## src/rtl/change_pkg.sv

```systemverilog
// Shared types and constants for the change dispenser: FSM states, coin
// selection codes and coin face values.
package change_pkg;

  localparam int CHANGE_W = 5;

  localparam logic [CHANGE_W-1:0] COIN_10 = 5'd10;
  localparam logic [CHANGE_W-1:0] COIN_5  = 5'd5;
  localparam logic [CHANGE_W-1:0] COIN_1  = 5'd1;

  typedef enum logic [2:0] {
    ST_IDLE   = 3'd0,
    ST_SELECT = 3'd1,
    ST_PULSE  = 3'd2,
    ST_GAP    = 3'd3,
    ST_DONE   = 3'd4
  } state_t;

  typedef enum logic [1:0] {
    COIN_NONE   = 2'd0,
    COIN_SEL_10 = 2'd1,
    COIN_SEL_5  = 2'd2,
    COIN_SEL_1  = 2'd3
  } coin_t;

  function automatic logic [CHANGE_W-1:0] coin_value(input coin_t c);
    case (c)
      COIN_SEL_10: coin_value = COIN_10;
      COIN_SEL_5:  coin_value = COIN_5;
      COIN_SEL_1:  coin_value = COIN_1;
      default:     coin_value = 5'd0;
    endcase
  endfunction

endpackage

```

## src/rtl/change_dispenser_coin_pulse_timer.sv

```systemverilog
// Down-counter timing eject pulses and inter-coin gaps; o_expire marks the
// last cycle of the loaded interval.
module coin_pulse_timer #(
  parameter int CNT_W = 8
) (
  input  logic             clk,
  input  logic             reset,
  input  logic             i_load,
  input  logic [CNT_W-1:0] i_len,
  output logic             o_expire
);

  logic [CNT_W-1:0] r_cnt;

  always_ff @(posedge clk) begin
    if (reset) begin
      r_cnt <= {CNT_W{1'b0}};
    end else if (i_load) begin
      r_cnt <= i_len;
    end else if (r_cnt != {CNT_W{1'b0}}) begin
      r_cnt <= r_cnt - {{(CNT_W-1){1'b0}}, 1'b1};
    end else begin
      r_cnt <= r_cnt;
    end
  end

  assign o_expire = (r_cnt == {{(CNT_W-1){1'b0}}, 1'b1});

endmodule

```

## src/rtl/change_dispenser.sv

```systemverilog
// Greedy change payout sequencer (10, 5, 1) with timed eject pulses.
// Optional feature macro CHANGE_INV_EN: finite per-coin inventory, refill, short-pay.
module change_dispenser
  import change_pkg::*;
#(
  parameter int PULSE_CYC = 4,
  parameter int GAP_CYC   = 2,
  parameter int INV_W     = 4,
  parameter int INIT_10   = 8,
  parameter int INIT_5    = 8,
  parameter int INIT_1    = 8
) (
  input  logic       clk,
  input  logic       reset,
  input  logic       i_start,
  input  logic [4:0] i_change,
  input  logic       i_refill,
  output logic       o_busy,
  output logic       o_done,
  output logic       o_short,
  output logic       o_eject_10,
  output logic       o_eject_5,
  output logic       o_eject_1,
  output logic [4:0] o_num_10,
  output logic [4:0] o_num_5,
  output logic [4:0] o_num_1,
  output logic [4:0] o_remain
);

  localparam int TMR_W = 8;

  state_t              r_state;
  coin_t               r_coin;
  logic                r_busy;
  logic                r_done;
  logic                r_eject_10;
  logic                r_eject_5;
  logic                r_eject_1;
  logic [CHANGE_W-1:0] r_remain;
  logic [CHANGE_W-1:0] r_num_10;
  logic [CHANGE_W-1:0] r_num_5;
  logic [CHANGE_W-1:0] r_num_1;

  state_t              w_state_nxt;
  coin_t               w_pick;
  coin_t               w_coin_nxt;
  logic                w_short_set;
  logic                w_tmr_load;
  logic [TMR_W-1:0]    w_tmr_len;
  logic                w_tmr_expire;
  logic                w_has_10;
  logic                w_has_5;
  logic                w_has_1;
  logic                w_accept;

  assign w_accept = (r_state == ST_IDLE) && i_start;

`ifdef CHANGE_INV_EN
  logic [INV_W-1:0] r_inv_10;
  logic [INV_W-1:0] r_inv_5;
  logic [INV_W-1:0] r_inv_1;
  logic             r_short;

  assign w_has_10 = (r_inv_10 != {INV_W{1'b0}});
  assign w_has_5  = (r_inv_5  != {INV_W{1'b0}});
  assign w_has_1  = (r_inv_1  != {INV_W{1'b0}});

  // Inventory: reload on reset/refill (refill only while idle), debit on each pick.
  always_ff @(posedge clk) begin
    if (reset || ((r_state == ST_IDLE) && i_refill)) begin
      r_inv_10 <= INV_W'(INIT_10);
      r_inv_5  <= INV_W'(INIT_5);
      r_inv_1  <= INV_W'(INIT_1);
    end else begin
      case (w_pick)
        COIN_SEL_10: r_inv_10 <= r_inv_10 - {{(INV_W-1){1'b0}}, 1'b1};
        COIN_SEL_5:  r_inv_5  <= r_inv_5  - {{(INV_W-1){1'b0}}, 1'b1};
        COIN_SEL_1:  r_inv_1  <= r_inv_1  - {{(INV_W-1){1'b0}}, 1'b1};
        default: begin
          r_inv_10 <= r_inv_10;
          r_inv_5  <= r_inv_5;
          r_inv_1  <= r_inv_1;
        end
      endcase
    end
  end

  // Short-pay flag: cleared by an accepted start, set when no coin fits.
  always_ff @(posedge clk) begin
    if (reset || w_accept) begin
      r_short <= 1'b0;
    end else if (w_short_set) begin
      r_short <= 1'b1;
    end else begin
      r_short <= r_short;
    end
  end

  assign o_short = r_short;
`else
  logic w_unused;

  assign w_has_10 = 1'b1;
  assign w_has_5  = 1'b1;
  assign w_has_1  = 1'b1;
  assign o_short  = 1'b0;
  assign w_unused = ^{i_refill, w_short_set, (INIT_10 > 0), (INIT_5 > 0),
                      (INIT_1 > 0), (INV_W > 0)};
`endif

  coin_pulse_timer #(.CNT_W(TMR_W)) u_timer (
    .clk      (clk),
    .reset    (reset),
    .i_load   (w_tmr_load),
    .i_len    (w_tmr_len),
    .o_expire (w_tmr_expire)
  );

  // Next-state, coin choice and timer loading.
  always_comb begin
    w_state_nxt = r_state;
    w_pick      = COIN_NONE;
    w_short_set = 1'b0;
    w_tmr_load  = 1'b0;
    w_tmr_len   = 8'd0;
    case (r_state)
      ST_IDLE: begin
        if (i_start) begin
          w_state_nxt = ST_SELECT;
        end else begin
          w_state_nxt = ST_IDLE;
        end
      end
      ST_SELECT: begin
        if (r_remain == 5'd0) begin
          w_state_nxt = ST_DONE;
        end else if ((r_remain >= COIN_10) && w_has_10) begin
          w_pick = COIN_SEL_10;
        end else if ((r_remain >= COIN_5) && w_has_5) begin
          w_pick = COIN_SEL_5;
        end else if ((r_remain >= COIN_1) && w_has_1) begin
          w_pick = COIN_SEL_1;
        end else begin
          w_short_set = 1'b1;
          w_state_nxt = ST_DONE;
        end
        if (w_pick != COIN_NONE) begin
          w_state_nxt = ST_PULSE;
          w_tmr_load  = 1'b1;
          w_tmr_len   = TMR_W'(PULSE_CYC);
        end else begin
          w_tmr_load  = 1'b0;
        end
      end
      ST_PULSE: begin
        if (w_tmr_expire) begin
          w_state_nxt = ST_GAP;
          w_tmr_load  = 1'b1;
          w_tmr_len   = TMR_W'(GAP_CYC);
        end else begin
          w_state_nxt = ST_PULSE;
        end
      end
      ST_GAP: begin
        if (w_tmr_expire) begin
          w_state_nxt = ST_SELECT;
        end else begin
          w_state_nxt = ST_GAP;
        end
      end
      ST_DONE: w_state_nxt = ST_IDLE;
      default: w_state_nxt = ST_IDLE;
    endcase
    w_coin_nxt = (w_pick != COIN_NONE) ? w_pick : r_coin;
  end

  // State plus status/eject outputs registered from the next state.
  always_ff @(posedge clk) begin
    if (reset) begin
      r_state    <= ST_IDLE;
      r_coin     <= COIN_NONE;
      r_busy     <= 1'b0;
      r_done     <= 1'b0;
      r_eject_10 <= 1'b0;
      r_eject_5  <= 1'b0;
      r_eject_1  <= 1'b0;
    end else begin
      r_state    <= w_state_nxt;
      r_coin     <= w_coin_nxt;
      r_busy     <= (w_state_nxt == ST_SELECT) || (w_state_nxt == ST_PULSE) ||
                    (w_state_nxt == ST_GAP);
      r_done     <= (w_state_nxt == ST_DONE);
      r_eject_10 <= (w_state_nxt == ST_PULSE) && (w_coin_nxt == COIN_SEL_10);
      r_eject_5  <= (w_state_nxt == ST_PULSE) && (w_coin_nxt == COIN_SEL_5);
      r_eject_1  <= (w_state_nxt == ST_PULSE) && (w_coin_nxt == COIN_SEL_1);
    end
  end

  // Remaining amount and per-coin counts for the current transaction.
  always_ff @(posedge clk) begin
    if (reset) begin
      r_remain <= 5'd0;
      r_num_10 <= 5'd0;
      r_num_5  <= 5'd0;
      r_num_1  <= 5'd0;
    end else if (w_accept) begin
      r_remain <= i_change;
      r_num_10 <= 5'd0;
      r_num_5  <= 5'd0;
      r_num_1  <= 5'd0;
    end else begin
      r_remain <= r_remain - coin_value(w_pick);
      case (w_pick)
        COIN_SEL_10: r_num_10 <= r_num_10 + 5'd1;
        COIN_SEL_5:  r_num_5  <= r_num_5  + 5'd1;
        COIN_SEL_1:  r_num_1  <= r_num_1  + 5'd1;
        default: begin
          r_num_10 <= r_num_10;
          r_num_5  <= r_num_5;
          r_num_1  <= r_num_1;
        end
      endcase
    end
  end

  assign o_busy     = r_busy;
  assign o_done     = r_done;
  assign o_eject_10 = r_eject_10;
  assign o_eject_5  = r_eject_5;
  assign o_eject_1  = r_eject_1;
  assign o_num_10   = r_num_10;
  assign o_num_5    = r_num_5;
  assign o_num_1    = r_num_1;
  assign o_remain   = r_remain;

endmodule

```

## config.mk

```make
export PLATFORM = asap7
export DESIGN_NAME = change_dispenser
export DESIGN_NICKNAME = d
export VERILOG_FILES = /design/src/rtl/change_pkg.sv /design/src/rtl/change_dispenser_coin_pulse_timer.sv /design/src/rtl/change_dispenser.sv
export SDC_FILE = /design/constraint.sdc
export NUM_CORES = 1
export LEC_CHECK = 0
export ABC_CLOCK_PERIOD_IN_PS = 685
export BUFFER_PORTS_ARGS = -buffer_cell BUFx4_ASAP7_75t_R
export CORE_MARGIN = 0.75
export CORE_UTILIZATION = 50
export CORNER = BC
export CTS_CLUSTER_DIAMETER = 15
export DETAILED_ROUTE_END_ITERATION = 16
export GPL_ROUTABILITY_DRIVEN = 0
export PLACE_DENSITY_LB_ADDON = 0.12
export SYNTH_ARGS = -nofsm -noshare
export SYNTH_HDL_FRONTEND = slang
export SYNTH_SLANG_ARGS = --single-unit
```

## constraint.sdc

```tcl
# times in ps, capacitances in fF
create_clock -name clk -period 685 [get_ports clk]
set_clock_uncertainty 10 [all_clocks]
set_input_delay 68.5 -clock clk [delete_from_list [all_inputs] [get_ports clk]]
set_output_delay 68.5 -clock clk [all_outputs]
set_load 10 [all_outputs]
```

==> run_results.csv <==
group,metric,value,unit
floorplanning,die_h,8.852,um
finish,area_delta_synth_final,17.80,%
setup_path,cp_max_fo,17,
logic_synthesis,synth_area,27.03,um^2
timing,relSlewSlack,0.6844,
finish,fillers,302,
logic_synthesis,syn_inst,214,
pwr,p_leak,20.53,nW
status,outcome,"complete, no violations",
drt,wirelength,425,um
logic_synthesis,yosys-top-cells-count,"DFFHQNx1 (37), INVx1 (36), AND3x1 (24)",
placed_design,portBuffers,32,
timing,finalSetupViolCount,0,
timing,worstMarginPinSlew,101.0,ps
clock_tree,cts_root_buffer,"BUFx2",
pwr,power_density,8596,nW/um^2
global_routing,grt_usage,0.07209,
global_routing,grt_pass1_vias,1710,
timing,tns,0,ps
drt,final_antenna_net_count,0,
setup_path,end_kind,"register",
logic_synthesis,syn_nets,225,
clock_tree,cts_tree,"done",
timing,slew_viol_final,0,
logic_synthesis,ys.flop_type,"DFFHQNx1",
finish,regArea,10.79,um^2
setup_path,crit_type,"reg -> reg",
finish,final_nets,257,
logic_synthesis,synth_top_cells_by_area,"DFFHQNx1 (40%), AND3x1 (7.8%), XNOR2x2 (5.9%)",
global_routing,grt_pass1_wl,721,um
clock_tree,cts.sinks,37,
logic_synthesis,synth_async_sr_flop_share,0,
drt,firstDrtPassIters,2,
drt,viasPerCell,6.176,
placed_design,post-dp-hpwl,319.4,um
floorplanning,start_util,0.5049,
logic_synthesis,ys_seq_area_frac,0.3991,
clock_tree,clock_latency,39,ps
clock_tree,h-tree-depth,2,
clock_tree,clockBufferDepth,2,
logic_synthesis,ys_warn_count,1,
placed_design,place_ws,326.5,ps
finish,multiInputGateArea,13.79,um^2
job,maxCapViolCount,0,
drt,drc,0,
clock_tree,post-cts-setup-buffers,0,
pwr,vdd_drop_max,1.681,mV
drt,dr_total_vias,1859,
floorplanning,fp.dieW,8.852,um
timing,max_clock_freq,2.825,GHz
floorplanning,core-area,53.54,um^2
setup_path,cp-start-kind,"register",
timing,setup_ws,331.0,ps
setup_path,rrSetupSlack,331,ps
timing,final.period_utilization,0.5168,
worst_hold_path,hold_path.class,"in -> reg",
clock_tree,holdBufCountCts,0,
drt,wl_m3,199,um
finish,antennaDiodeCount,0,
logic_synthesis,synth_most_common_cell,"DFFHQNx1",
clock_tree,cts_buffers,5,
drt,drt-initial-drc-count,20,
clock_tree,cts_resized,0,
setup_path,crit_arrival,377,ps
drt,m2_length,174,um
setup_path,critPathRequiredTime,708,ps
logic_synthesis,avgSynthCellArea,0.1263,um^2
global_routing,globalRouteOverflowTotal,0,
pwr,fin_total_pwr,0.0002737,W
timing,rsz0062_at_grt,"false",
floorplanning,io_pins,35,
global_routing,grt_max_degree,18,
logic_synthesis,ys_seq_elements,37,
logic_synthesis,ys_types,31,
drt,routedWlPerCell,1.412,um
timing,hold_viol_final,0,
floorplanning,row_count,27,
finish,drive_gt1_frac,0.3117,
timing,min_period,354.0,ps
clock_tree,clkTransAtPathRegs,27,ps
floorplanning,fp.dieArea,78.36,um^2
logic_synthesis,synth_top_cell_by_area,"DFFHQNx1",
drt,wl_m4,34,um
logic_synthesis,yosys.area.top_type_share,0.3991,
-- power breakdown --
group / switching (W) / leakage [nW] / internal [W]
registers: 0.0000128 / 6.05 / 0.0000978
clock network: 0.0000289 / 0.544 / 0.0000214
logic: 0.0000608 / 13.9 / 0.0000521
total: 0.000102 / 20.5 / 0.000171
-- routing by layer --
layer,vias to the layer above,track usage,part of all wire
M1,768,-,-
M2,970,0.1602,0.41
M3,97,0.1341,0.47
M4,24,0.02827,0.080
M5,0,0.03020,0.038
M6,0,0,0
M7,-,0,0
-- registers in the layout, summed over array words and instances (netlist names) --
signal and flops:
r_state 3, u_timer.r_cnt 8, o_remain 5, o_eject_1 1, o_eject_5 1, o_num_5 5, o_eject_10 1, o_busy 1
o_num_1 5, o_num_10 5, r_coin 2
-- worst max-delay path, cell delays in order (launching register included) --
cell and delay (ps):
DFFHQNx1 55, AND5x1 38, OR4x1 53, NOR2x1 39, AND2x2 26, FAx1 30
FAx1 24, XOR2x2 30, XNOR2x2 20, OA211x2 18
-- cells in the final DEF, fill, tap and decap left out, types with 3 or more instances in the layout --
cell and count:
AND5x1 4, NOR2x1 4, OA211x2 4, AND2x2 15, AND4x1 3, OAI21x1 6
OR4x1 7, INVx1 36, AO21x1 9, DFFHQNx1 37, OR5x1 3, AND3x1 24
OR3x1 9, AOI21x1 7, BUFx4 32, XNOR2x2 10, NAND2x1 14, BUFx2 5
-- stage by stage --
step           std cells    util  cell area, um^2  hold slack [ps]
2_1_floorplan        214       -            27.03            35.83
3_3_place_gp         293  0.5809            31.10            37.69
3_5_place_dp         293  0.5809            31.10            38.32
4_1_cts              301  0.5948            31.84            30.39
5_1_grt              301  0.5948            31.84            29.15
6_report             301  0.5948            31.84            31.59
-- cell type report --
cell class	count	share of cell area
tie	1	0.001374
inverter	37	0.05128
timing repair buffer	32	0.1026
clock buffer	6	0.01877
tap	54	0.04945
sequential	37	0.3388
clock inverter	2	0.004579
multi-input combinational	132	0.4332
-- worst paths after layout --
check                                              from                            end  cells past startpoint
worst min register to register  o_num_5[3]$_SDFFE_PP0P_        o_num_5[3]$_SDFFE_PP0P_                      2
worst max register to register   o_remain[1]$_SDFF_PP0_         o_remain[3]$_SDFF_PP0_                      9
worst min-delay path                              reset  u_timer.r_cnt[2]$_SDFFE_PP0P_                      2
worst max-delay path             o_remain[1]$_SDFF_PP0_         o_remain[3]$_SDFF_PP0_                      9
-- kinds of logic after synthesis --
logic type,Yosys count,synth area share
AO/OA/AOI/OAI,30,0.1203
XOR/XNOR,12,0.07174
adder cells (fa/ha/maj),3,0.01996
buffers and inverters,44,0.08900
flip-flops,37,0.3991
other,1,0.001618
AND/OR/NAND/NOR,87,0.2983
Note: power is estimated with default switching activity, not from simulation.
